[src/rtl/gpio_bus_arbiter_pkg.sv]
// Shared GPIO register map, arbiter FSM states and the access legality check.
package gpio_bus_arbiter_pkg;

  typedef enum logic [1:0] {
    ST_IDLE   = 2'd0,
    ST_ACCESS = 2'd1,
    ST_RESP   = 2'd2
  } state_e;

  // Read-to-clear status registers; the only readable locations.
  localparam logic [31:0] GPIO_KEY_OFS = 32'h0000_0000;
  localparam logic [31:0] GPIO_SW_OFS  = 32'h0000_0004;
  localparam logic [31:0] GPIO_WR_LO   = 32'h0000_0008;
  localparam logic [31:0] GPIO_WR_HI   = 32'h0000_002C;

  function automatic logic addr_legal(input logic wr, input logic [31:0] addr);
    if (addr[1:0] != 2'b00) begin
      return 1'b0;
    end
    if (wr) begin
      return (addr >= GPIO_WR_LO) && (addr <= GPIO_WR_HI);
    end
    return (addr == GPIO_KEY_OFS) || (addr == GPIO_SW_OFS);
  endfunction

endpackage

[src/rtl/gpio_bus_arbiter_rr_arbiter.sv]
// Combinational round-robin select: first requester at or after the pointer wins.
module rr_arbiter
  import gpio_bus_arbiter_pkg::*;
#(
  parameter int unsigned N  = 2,
  parameter int unsigned IW = 1
) (
  input  logic [N-1:0]  req_i,
  input  logic [IW-1:0] ptr_i,
  output logic [N-1:0]  gnt_o,
  output logic [IW-1:0] idx_o,
  output logic          valid_o
);

  logic [IW-1:0] cand;

  always_comb begin
    gnt_o   = '0;
    idx_o   = '0;
    valid_o = 1'b0;
    cand    = '0;
    for (int unsigned i = 0; i < N; i++) begin
      cand = IW'((32'(ptr_i) + i) % N);
      if (!valid_o && req_i[cand]) begin
        valid_o     = 1'b1;
        gnt_o[cand] = 1'b1;
        idx_o       = cand;
      end
    end
  end

endmodule

[src/rtl/gpio_bus_arbiter.sv]
// Round-robin sharing of the GPIO register port; one strobe cycle per legal access.
module gpio_bus_arbiter
  import gpio_bus_arbiter_pkg::*;
#(
  parameter int unsigned NUM_MASTERS = 2,
  parameter int unsigned AW          = 12,
  parameter int unsigned DW          = 32
) (
  input  logic                      clk,
  input  logic                      reset,
  input  logic [NUM_MASTERS-1:0]    m_req,
  input  logic [NUM_MASTERS-1:0]    m_wr,
  input  logic [NUM_MASTERS*AW-1:0] m_addr,
  input  logic [NUM_MASTERS*DW-1:0] m_wdata,
  output logic [NUM_MASTERS-1:0]    m_ack,
  output logic [NUM_MASTERS-1:0]    m_err,
  output logic [DW-1:0]             m_rdata,
  output logic                      gpio_cs_n,
  output logic                      gpio_rd_n,
  output logic                      gpio_wr_n,
  output logic [AW-1:0]             gpio_addr,
  output logic [DW-1:0]             gpio_wdata,
  input  logic [DW-1:0]             gpio_rdata,
  output logic                      busy
);

  localparam int unsigned IW = (NUM_MASTERS > 1) ? $clog2(NUM_MASTERS) : 1;

  state_e                 state_q, state_d;
  logic [IW-1:0]          ptr_q, ptr_d;
  logic [IW-1:0]          gidx_q, gidx_d;
  logic                   cs_n_q, cs_n_d;
  logic                   rd_n_q, rd_n_d;
  logic                   wr_n_q, wr_n_d;
  logic [AW-1:0]          addr_q, addr_d;
  logic [DW-1:0]          wdata_q, wdata_d;
  logic [NUM_MASTERS-1:0] ack_q, ack_d;
  logic [NUM_MASTERS-1:0] err_q, err_d;
  logic [DW-1:0]          rdata_q, rdata_d;
  logic                   busy_q, busy_d;

  logic [AW-1:0]          addr_arr  [NUM_MASTERS];
  logic [DW-1:0]          wdata_arr [NUM_MASTERS];
  logic [NUM_MASTERS-1:0] arb_gnt;
  logic [IW-1:0]          arb_idx;
  logic                   arb_valid;
  logic                   sel_wr;
  logic                   sel_legal;

  always_comb begin
    for (int unsigned k = 0; k < NUM_MASTERS; k++) begin
      addr_arr[k]  = m_addr[k*AW +: AW];
      wdata_arr[k] = m_wdata[k*DW +: DW];
    end
  end

  rr_arbiter #(
    .N  (NUM_MASTERS),
    .IW (IW)
  ) u_rr (
    .req_i   (m_req),
    .ptr_i   (ptr_q),
    .gnt_o   (arb_gnt),
    .idx_o   (arb_idx),
    .valid_o (arb_valid)
  );

  assign sel_wr    = m_wr[arb_idx];
  assign sel_legal = addr_legal(sel_wr, 32'(addr_arr[arb_idx]));

  // Strobes, ack and err default inactive so each is a single-cycle pulse.
  always_comb begin
    state_d = state_q;
    ptr_d   = ptr_q;
    gidx_d  = gidx_q;
    cs_n_d  = 1'b1;
    rd_n_d  = 1'b1;
    wr_n_d  = 1'b1;
    addr_d  = addr_q;
    wdata_d = wdata_q;
    ack_d   = '0;
    err_d   = '0;
    rdata_d = rdata_q;
    unique case (state_q)
      ST_IDLE: begin
        if (arb_valid) begin
          gidx_d = arb_idx;
          ptr_d  = (arb_idx == IW'(NUM_MASTERS - 1)) ? '0 : arb_idx + 1'b1;
          if (sel_legal) begin
            state_d = ST_ACCESS;
            cs_n_d  = 1'b0;
            rd_n_d  = sel_wr;
            wr_n_d  = ~sel_wr;
            addr_d  = addr_arr[arb_idx];
            wdata_d = wdata_arr[arb_idx];
          end else begin
            state_d = ST_RESP;
            ack_d   = arb_gnt;
            err_d   = arb_gnt;
            rdata_d = '0;
          end
        end
      end
      ST_ACCESS: begin
        state_d        = ST_RESP;
        ack_d[gidx_q]  = 1'b1;
        rdata_d        = gpio_rdata;
      end
      ST_RESP: begin
        state_d = ST_IDLE;
      end
      default: begin
        state_d = ST_IDLE;
      end
    endcase
    busy_d = (state_d != ST_IDLE);
  end

  always_ff @(posedge clk) begin
    if (reset) begin
      state_q <= ST_IDLE;
      ptr_q   <= '0;
      gidx_q  <= '0;
      cs_n_q  <= 1'b1;
      rd_n_q  <= 1'b1;
      wr_n_q  <= 1'b1;
      addr_q  <= '0;
      wdata_q <= '0;
      ack_q   <= '0;
      err_q   <= '0;
      rdata_q <= '0;
      busy_q  <= 1'b0;
    end else begin
      state_q <= state_d;
      ptr_q   <= ptr_d;
      gidx_q  <= gidx_d;
      cs_n_q  <= cs_n_d;
      rd_n_q  <= rd_n_d;
      wr_n_q  <= wr_n_d;
      addr_q  <= addr_d;
      wdata_q <= wdata_d;
      ack_q   <= ack_d;
      err_q   <= err_d;
      rdata_q <= rdata_d;
      busy_q  <= busy_d;
    end
  end

  assign m_ack      = ack_q;
  assign m_err      = err_q;
  assign m_rdata    = rdata_q;
  assign gpio_cs_n  = cs_n_q;
  assign gpio_rd_n  = rd_n_q;
  assign gpio_wr_n  = wr_n_q;
  assign gpio_addr  = addr_q;
  assign gpio_wdata = wdata_q;
  assign busy       = busy_q;

endmodule

[config.mk]
export PLATFORM = ihp-sg13g2
export DESIGN_NAME = gpio_bus_arbiter
export DESIGN_NICKNAME = d
export VERILOG_FILES = /design/src/rtl/gpio_bus_arbiter_pkg.sv /design/src/rtl/gpio_bus_arbiter_rr_arbiter.sv /design/src/rtl/gpio_bus_arbiter.sv
export SDC_FILE = /design/constraint.sdc
export NUM_CORES = 1
export LEC_CHECK = 0
export BUFFER_PORTS_ARGS = -buffer_cell sg13g2_buf_4
export CAP_MARGIN = 30
export CELL_PAD_IN_SITES_DETAIL_PLACEMENT = 1
export CELL_PAD_IN_SITES_GLOBAL_PLACEMENT = 1
export CORE_MARGIN = 22
export CORE_UTILIZATION = 34
export DETAILED_ROUTE_END_ITERATION = 6
export PLACE_DENSITY_LB_ADDON = 0.25
export SLEW_MARGIN = 20
export SYNTH_ARGS = -nofsm -noshare
export SYNTH_HDL_FRONTEND = slang
export SYNTH_SLANG_ARGS = --single-unit
[constraint.sdc]
create_clock -name clk -period 1.2 [get_ports clk]
set_input_delay 0.06 -clock clk [delete_from_list [all_inputs] [get_ports clk]]
set_output_delay 0.06 -clock clk [all_outputs]
set_load 0.005 [all_outputs]
==> impl_metrics.toml, run 1 <==
[timing]
skew_ns = 0.00523
whs_ns = 0.0507
worst_slack_ns = -0.160
fin_setup_tns_ns = -8.10
slew-limit-headroom_pct = 91.3
finalHoldViolCount = 0
slew_violations = 0
rsz0062_at_grt = "true"
clock.fmax_mhz = 736
finalCriticalPeriod_ns = 1.36
min_period_over_period_pct = 113
setup_viol = 82
tightest_slew_ns = 0.219
drv_fanout = 1

[global_routing]
grt_max_degree = 17
grt_use_metal2_pct = 22.5
grt_pass1_vias = 5029
top_usage_layer = "Metal2"
antenna_found_initial = 0
metal3_usage_pct = 12.6
grt_pass1_wl_um = 37700
grt_util_metal4_pct = 0
grt.total_usage_pct = 8.49
overflow = 0

[route]
drt_iter0_drc = 186
drt_wl_total_um = 25000
vias = 4487
wl_per_cell_um = 29.0
viasPerCell = 5.22
detail-route-antenna-nets = 0
drc = 0
dr.pass1.iters = 5

[final_layout]
final_common_cell = "buf_4"
nets = 980
syn2layout_area_growth_pct = 72.5
final_cell_mix = "buf_4, dfrbpq_1, tiehi"
fin_area_um2 = 14100
multi_input_area_um2 = 3060
register_area_um2 = 4310
diodes = 0
drive_gt1_share_pct = 31.5
fillers = 1475

[floorplanning]
die-height_um = 199
num_tap_cells = 0
floorplan.rows = 40
die_x_um = 199
start_util_pct = 35.0
die_area_um2 = 39600
core_um2 = 23400
io_pins = 210

[clocking]
insertion_delay_ns = 0.29
clockRootBuffer = "buf_8"
cts_max_level = 4
cts_tree = "done"
cts_buffers = 17
clk_pin_slew_worst_paths_ns = 0.03
clkSinkCount = 88
cts_buffer_depth = 2

[yosys]
synth-seq-cells = 88
netlist_instances = 466
synthDistinctLibCells = 28
syn_area_per_cell_um2 = 17.5
syn-cell-area_um2 = 8170
ys_warn_count = 1
ys_seq_area_share_pct = 52.7

[worst_setup_path]
cp.depth = 9
rrSetupSlack_ns = -0.16
worstSetupPathType = "flop to flop"
start_kind = "flop"
regToRegStartpoint = "ptr_q$_SDFFE_PP0P_"
crit_start = "ptr_q$_SDFFE_PP0P_"
cp_num_buf_inv = 4
cp_cell_sequence = "nand2b_2 > and2_1 > o21ai_1 > buf_2 > nand3_1 > buf_2 > buf_16 > buf_16 > a221oi_1"
required_ns = 1.34
endpoint_kind = "flop"
rr_worst_depth = 9
path_max_fanout = 8
crit_path_end = "gpio_wdata[27]$_SDFFE_PP0P_"
arrival_ns = 1.50
critPathSlowestCell = "dfrbpq_1"
cp_slowest_stage_delay_ns = 0.17
worstReg2RegEnd = "gpio_wdata[27]$_SDFFE_PP0P_"
critical-path-top-delay-family = "buffers and inverters"

[power_and_ir_drop]
powerDensity_nw_per_um2 = 542
p_leak_nw = 628
ir_drop_v = 0.0168

[job]
maxCapViolCount = 0

[placement]
dpl.hpwl_um = 20000
io_buffers = 209
placed_area_um2 = 12200
gp_congestion = 0.618
post-place-ws_ns = -0.281

[run_status]
outcome = "complete, but fails checks"
violations = "fanout limit, setup timing"

[hold_path]
hp-class = "primary input to flop"
==> cells in the mapped netlist <==
master | count | share of area [%]
nand2b_2 | 1 | 0.18
and3_1 | 10 | 1.6
nand2_1 | 39 | 3.5
or2_1 | 3 | 0.33
a22oi_1 | 2 | 0.27
a21o_1 | 1 | 0.16
nor2_1 | 42 | 3.7
dfrbpq_1 | 88 | 53
nor2b_1 | 33 | 3.7
and2_1 | 4 | 0.44
or3_1 | 3 | 0.47
tiehi | 1 | 0.089
nand2b_1 | 1 | 0.11
inv_1 | 70 | 4.7
a21oi_1 | 3 | 0.33
buf_2 | 10 | 1.1
or4_1 | 2 | 0.36
nand4_1 | 1 | 0.13
o21ai_1 | 3 | 0.33
nor4_1 | 5 | 0.67
nand3_1 | 5 | 0.55
buf_1 | 22 | 2.0
mux2_1 | 37 | 8.2
buf_8 | 4 | 1.2
nor3_1 | 2 | 0.22
buf_4 | 5 | 0.89
a221oi_1 | 68 | 12
nand3b_1 | 1 | 0.16
==> worst register-to-register path, stage by stage (launching register included) <==
cell and delay, ns:
dfrbpq_1 0.17, nand2b_2 0.16, and2_1 0.12, o21ai_1 0.10, buf_2 0.11, nand3_1 0.10
buf_2 0.12, buf_16 0.09, buf_16 0.08, a221oi_1 0.15
==> kinds of logic after synthesis <==
family	synth area share (%)
compound gates	13.2
buf+inv	9.77
flops	52.7
mux	8.21
other cells	0.0888
simple gates	16.0
==> repair_timing <==
action | 4_1_cts | 5_1_grt
hold endpoints to repair | 33 | 0
hold buffers | 33 | 0
endpoints found under the setup margin | 83 | 83
pin swaps | 67 | 19
gates resized for setup | 23 | 20
setup buffers | 6 | 11
==> final cells by class <==
type | instances | share of cell area, %
Clock inverter | 8 | 0.309
Tie cell | 88 | 4.53
Timing Repair Buffer | 323 | 34.9
Sequential cell | 88 | 30.6
Multi-Input combinational cell | 266 | 21.7
Clock buffer | 17 | 5.31
Inverter | 70 | 2.70
==> stage by stage <==
step	power [mW]	std cells	utilization [%]
final	7.65	860	60.3
after CTS	7.69	851	59.0
after detailed placement	4.64	787	52.2
after floorplan	4.29	553	-
after global routing	7.88	860	60.3
after global placement	4.62	787	52.2
==> per-layer routing <==
| layer | vias to the layer above | wire [µm] |
|---|---|---|
| Metal1 | 2378 | - |
| Metal2 | 2055 | 14100 |
| Metal3 | 52 | 10400 |
| Metal4 | 2 | 379 |
| Metal5 | - | 1 |
==> how the worst min path moves through the flow <==
| stage | from | to | cells past startpoint | slack (ns) |
|---|---|---|---|---|
| floorplan | m_req[0] | ptr_q$_SDFFE_PP0P_ | 2 | 0.18 |
| global placement | gpio_rdata[26] | m_rdata[26]$_SDFFE_PP0P_ | 3 | 0.26 |
| detailed placement | gpio_rdata[20] | m_rdata[20]$_SDFFE_PP0P_ | 3 | 0.26 |
| CTS | m_req[0] | busy$_SDFF_PP0_ | 3 | 0.05 |
| global route | m_req[1] | ptr_q$_SDFFE_PP0P_ | 3 | 0.06 |
| finish | m_req[0] | m_err[0]$_SDFF_PP0_ | 4 | 0.05 |
==> report_power, final <==
part           switching, mW  internal, mW
clock                  0.936          2.01
combinational          0.285         0.431
sequential           0.00642          3.98
total                   1.23          6.42
==> registers in the layout, indices dropped and copies added, names as in the netlist <==
name	count
m_ack	2
state_q	2
gpio_rd_n	1
ptr_q	1
gpio_wr_n	1
busy	1
m_rdata	32
gpio_cs_n	1
gidx_q	1
gpio_wdata	32
m_err	2
gpio_addr	12
Note: power is estimated with default switching activity, not from simulation.
==> inputs of run 2 (changes only) <==
- CORE_UTILIZATION: 34 -> 35
- RECOVER_POWER: default -> 50
- SYNTH_HIERARCHICAL: default -> 1
==> run 2 against run 1 <==
Against the previous run: the flow still finishes with violations (fanout limit, setup timing); synthesized area grew 0.80%; critical path depth is the same; total power grew 2.5%; routed wire length grew 1.2%; utilization is essentially flat; setup slack lost 0.26 ns; synthesized cell count shrank 3.6%; first-iteration DRC count grew 15%; non-clock buffer count grew 15; cell area shrank 0.93%; combinational power grew 25%; fmax shrank 16%; critical endpoint is now gpio_wdata[6]$_SDFFE_PP0P_; largest power group unchanged.
==> impl_metrics.toml, run 2 <==
[run_status]
outcome = "complete, but fails checks"
violations = "fanout limit, setup timing"

[hold_path]
hold_start = "reset"
hp-class = "primary input to flop"
min_to = "busy$_SDFF_PP0_"
hold_depth = 4

[floorplanning]
floorplan.rows = 40
die-height_um = 197
die_x_um = 197
core_um2 = 23200
die_area_um2 = 39000
num_tap_cells = 0
io_pins = 210
start_util_pct = 35.6

[route]
detail-route-antenna-nets = 0
dr.pass1.iters = 4
drt_wl_total_um = 25200
wl_metal3_um = 10700
metal4_length_um = 293
drt_iter0_drc = 213
wl_per_cell_um = 29.6
drc = 0
highest-signal-layer = "Metal4"
viasPerCell = 5.24
routedLengthmetal2_um = 14200
vias = 4470

[timing]
tightest_slew_ns = 0.322
finalHoldViolCount = 0
drv_fanout = 1
rsz0062_at_grt = "true"
slew_violations = 0
setup_viol = 85
clock.fmax_mhz = 617
finalCriticalPeriod_ns = 1.62
worst_slack_ns = -0.421
slew-limit-headroom_pct = 87.1
fin_setup_tns_ns = -30.85
skew_ns = 0.00593
min_period_over_period_pct = 135

[placement]
dpl.hpwl_um = 20200
post-place-ws_ns = -0.499
io_buffers = 209
gp_congestion = 0.641
dp.cells = 779

[yosys]
yosysMostFrequentCell = "dfrbpq_1"
synthDistinctLibCells = 29
synth_top_cells_by_area = "dfrbpq_1, nand3b_1, mux2_1"
netlist_instances = 449
synthTopCellsByCount = "dfrbpq_1, nand3b_1, inv_1"
ys_warn_count = 4
yosys_most_used_dff = "dfrbpq_1"
synth-seq-cells = 88
syn-cell-area_um2 = 8240
synth_top_area_share_pct = 52.3
syn_area_per_cell_um2 = 18.4
ys_seq_area_share_pct = 52.3
synth_top_area_cell = "dfrbpq_1"

[worst_setup_path]
worstSetupPathType = "flop to flop"
endpoint_kind = "flop"
crit_top_cell = "a221oi_1"
critPathSlowestCell = "or3_1"
arrival_ns = 1.77
rrSetupSlack_ns = -0.42
required_ns = 1.35
worstReg2RegEnd = "gpio_wdata[6]$_SDFFE_PP0P_"
start_kind = "flop"
cp_cell_sequence = "nand2b_1 > and2_2 > mux2_2 > nor4_2 > a221oi_1 > or3_1 > buf_8 > buf_16 > a221oi_1"
rr_worst_depth = 9
path_max_fanout = 8
cp_slowest_stage_delay_ns = 0.23
crit_start = "ptr_q$_SDFFE_PP0P_"
regToRegStartpoint = "ptr_q$_SDFFE_PP0P_"

[clocking]
cts_tree = "done"
insertion_delay_ns = 0.30
cts_buffers = 17
clockRootBuffer = "buf_8"
clkSinkCount = 88
cts_max_level = 4
clk_pin_slew_worst_paths_ns = 0.03
cts_buffer_depth = 2

[power_and_ir_drop]
powerDensity_nw_per_um2 = 561
finalPower_mw = 7.84
p_leak_nw = 608
ir_drop_v = 0.0146

[final_layout]
final_common_cell = "buf_4"
final_cell_mix = "buf_4, dfrbpq_1, tiehi"
finish.utilization_pct = 60.4
syn2layout_area_growth_pct = 69.6
drive_gt1_share_pct = 28.5
fin_cells = 853
fillers = 1483
nets = 973
diodes = 0

[global_routing]
grt_pass1_vias = 5006
overflow = 0
grt.total_usage_pct = 8.68
grt_pass1_wl_um = 37600
antenna_found_initial = 0
grt_max_degree = 17

[job]
maxCapViolCount = 0
[run 2: cell types whose count changed after synthesis, sizes merged, moves of 5 or more]
cell / change
nand2: -33
o21ai: +33
inv: -24
nand3b: +67
buf: +5
a221oi: -31
nor3: +7
and3: -10
nor2b: -29
[run 2: final cells by class]
| class | instances | area (µm²) | area share (%) |
|---|---|---|---|
| clock buffers | 17 | 749 | 5.36 |
| clock inverters | 8 | 43.5 | 0.312 |
| inverters | 46 | 250 | 1.79 |
| multi-input cells | 268 | 3260 | 23.3 |
| flip-flops and latches | 88 | 4310 | 30.9 |
| tie cells | 88 | 639 | 4.57 |
| repair buffers | 338 | 4720 | 33.8 |
[run 2: routing by layer]
layer / vias up / track usage (%)
Metal4: 0 / 0
Metal1: 2350 / -
Metal5: - / 0
Metal2: 2069 / 22.6
Metal3: 51 / 13.1
[run 2: per-stage QoR]
step | area [µm²] | hold WS (ns)
after CTS | 13800 | 0.0689
after global placement | 12200 | 0.232
after detailed placement | 12200 | 0.237
after global routing | 14000 | 0.0788
final | 14000 | 0.0827
after floorplan | 8920 | 0.163
[run 2: how the worst max path moves through the flow]
stage	cells after the start	end
2_1_floorplan	10	gpio_addr[2]$_SDFFE_PP0P_
3_3_place_gp	10	gpio_wdata[24]$_SDFFE_PP0P_
3_5_place_dp	9	gpio_wdata[26]$_SDFFE_PP0P_
4_1_cts	9	gpio_wdata[27]$_SDFFE_PP0P_
5_1_grt	9	gpio_wdata[5]$_SDFFE_PP0P_
6_report	9	gpio_wdata[6]$_SDFFE_PP0P_
[run 2: timing repair]
item / 4_1_cts / 5_1_grt
resized for setup: 25 / 15
hold buffers: 32 / 0
endpoints found under the setup margin: 85 / 85
endpoints found under the hold margin: 32 / 0
setup buffers: 19 / 4
pin swaps: 22 / 20
[run 2: logic make-up after synthesis]
family                 count (synthesis)  share of synthesized area, %
AOI/OAI and AO/OA                     80                          11.3
buffers and inverters                 92                          9.12
DFF                                   88                          52.3
muxes                                 37                          8.19
other                                  1                        0.0881
and+or+nand+nor                      151                          19.0
[run 2: power breakdown]
part / switching (mW) / internal, mW
clock: 0.940 / 2.01
sequential: 0.00900 / 3.98
combinational: 0.340 / 0.555
[run 2: worst max-delay path: cells and delay by family, from the launching register on]
family                 cells  cell delay (ns)
AND/OR/NAND/NOR            4             0.63
multiplexers               1             0.22
flip-flops                 1             0.19
buffers and inverters      2             0.18
AO/OA/AOI/OAI              2             0.25
==> inputs of run 3 (changes only) <==
- CORE_UTILIZATION: 35 -> 34
- SYNTH_HIERARCHICAL: 1 -> default
==> run 3 against run 2 <==
Against the previous run: the flow still finishes with violations (fanout limit, setup timing); setup slack better by 0.26 ns; count of clock-buffer cells in the layout did not move; combinational power decreased by 21%; final cell count increased by 0.82%.
==> impl_metrics.toml, run 3 (synthesis gave the netlist of run 1 again) <==
[run_status]
outcome = "complete, but fails checks"
violations = "fanout limit, setup timing"

[floorplanning]
core_um2 = 23400
die_x_um = 199
die-height_um = 199
die_area_um2 = 39600
start_util_pct = 35.0
floorplan.rows = 40
io_pins = 210
num_tap_cells = 0

[final_layout]
final_common_cell = "buf_4"
nets = 980
diodes = 0
drive_gt1_share_pct = 26.6
syn2layout_area_growth_pct = 71.9
final_cell_mix = "buf_4, dfrbpq_1, tiehi"
fillers = 1482
finish.utilization_pct = 60.1
fin_cells = 860

[job]
maxCapViolCount = 0

[placement]
io_buffers = 209
dp.cells = 787
post-place-ws_ns = -0.281
dpl.hpwl_um = 20000
gp_congestion = 0.618

[route]
dr.pass1.iters = 5
vias = 4508
drt_wl_total_um = 25000
detail-route-antenna-nets = 0
wl_per_cell_um = 29.1
drt_iter0_drc = 233
drc = 0
viasPerCell = 5.24

[timing]
whs_ns = 0.0533
slew_violations = 0
worst_slack_ns = -0.161
clock.fmax_mhz = 735
finalCriticalPeriod_ns = 1.36
slew-limit-headroom_pct = 91.3
rsz0062_at_grt = "true"
setup_viol = 82
skew_ns = 0.00540
min_period_over_period_pct = 113
tightest_slew_ns = 0.219
drv_fanout = 1
finalHoldViolCount = 0

[global_routing]
grt.total_usage_pct = 8.49
antenna_found_initial = 0
grt_max_degree = 17
grt_pass1_wl_um = 37700
grt_pass1_vias = 5029
overflow = 0

[worst_setup_path]
required_ns = 1.34
endpoint_kind = "flop"
critPathSlowestCell = "dfrbpq_1"
arrival_ns = 1.50
critical-path-top-delay-family = "buffers and inverters"
cp_cell_sequence = "nand2b_2 > and2_1 > o21ai_1 > buf_2 > nand3_1 > buf_2 > buf_16 > buf_16 > a221oi_1"
path_max_fanout = 8
cp_slowest_stage_delay_ns = 0.17
start_kind = "flop"
rr_worst_depth = 9
worstSetupPathType = "flop to flop"
cp_num_buf_inv = 4
cp.depth = 9

[clocking]
cts_max_level = 4
clockRootBuffer = "buf_8"
cts_buffer_depth = 2
clk_pin_slew_worst_paths_ns = 0.03
cts_tree = "done"
cts_buffers = 17
clkSinkCount = 88
insertion_delay_ns = 0.29

[hold_path]
hp-class = "primary input to flop"
hold_depth = 4

[power_and_ir_drop]
powerDensity_nw_per_um2 = 543
p_leak_nw = 622
ir_drop_v = 0.0167
run 3: changes by cell type in the layout (fill, tap and decap cells not counted), moves of 16 or more:
cell | previous run | this run
o21ai_1 | 36 | 3
a221oi_1 | 37 | 68
nand3b_1 | 68 | 1
buf_1 | 62 | 46
nor2b_1 | 3 | 33
inv_1 | 54 | 78
nand2_1 | 5 | 39
run 3: final timing paths:
check,from,endpoint,slack (ns)
hold reg to reg,gpio_addr[6]$_SDFFE_PP0P_,gpio_addr[6]$_SDFFE_PP0P_,0.28
hold / removal,m_req[0],m_err[0]$_SDFF_PP0_,0.05
setup reg to reg,ptr_q$_SDFFE_PP0P_,gpio_wdata[27]$_SDFFE_PP0P_,-0.16
setup / recovery,ptr_q$_SDFFE_PP0P_,gpio_wdata[27]$_SDFFE_PP0P_,-0.16
run 3: cell type report:
class	count	area (µm²)	area share, %
tie cells	88	639	4.54
clock buffers	17	749	5.33
inverters	70	381	2.71
multi-input cells	266	3060	21.8
flip-flops and latches	88	4310	30.7
repair buffers	323	4860	34.6
clock inverters	8	43.5	0.310
run 3: report_power, final:
group / switching, mW / total, mW / internal (mW)
Combinational: 0.284 / 0.711 / 0.427
Clock: 0.929 / 2.94 / 2.01
Sequential: 0.00588 / 3.98 / 3.98
Total: 1.22 / 7.64 / 6.42
run 3: what timing repair did:
action,in CTS,in global routing
endpoints found under the setup margin,83,83
cloned,0,0
hold buffers,33,0
setup buffers,6,11
endpoints found under the hold margin,33,0
pin swaps,67,19
gates resized for setup,23,20
run 3: metal layers:
layer | wire, µm | GRT usage [%]
Metal2 | 14300 | 22.5
Metal4 | 283 | 0
Metal3 | 10500 | 12.6
Metal5 | 7 | 0
run 3: stage by stage:
step / power, mW / instance area, µm² / TNS [ns]
after floorplan: 4.29 / 8810 / 0
after global placement: 4.62 / 12200 / -11.30
after detailed placement: 4.64 / 12200 / -18.10
after CTS: 7.69 / 13800 / -6.68
after global routing: 7.88 / 14100 / -16.03
final: 7.64 / 14100 / -8.15
run 3: worst register-to-register path, stage by stage, from the launching register on:
cell,delay [ns]
dfrbpq_1,0.17
nand2b_2,0.16
and2_1,0.12
o21ai_1,0.10
buf_2,0.11
nand3_1,0.10
buf_2,0.12
buf_16,0.09
buf_16,0.08
a221oi_1,0.15
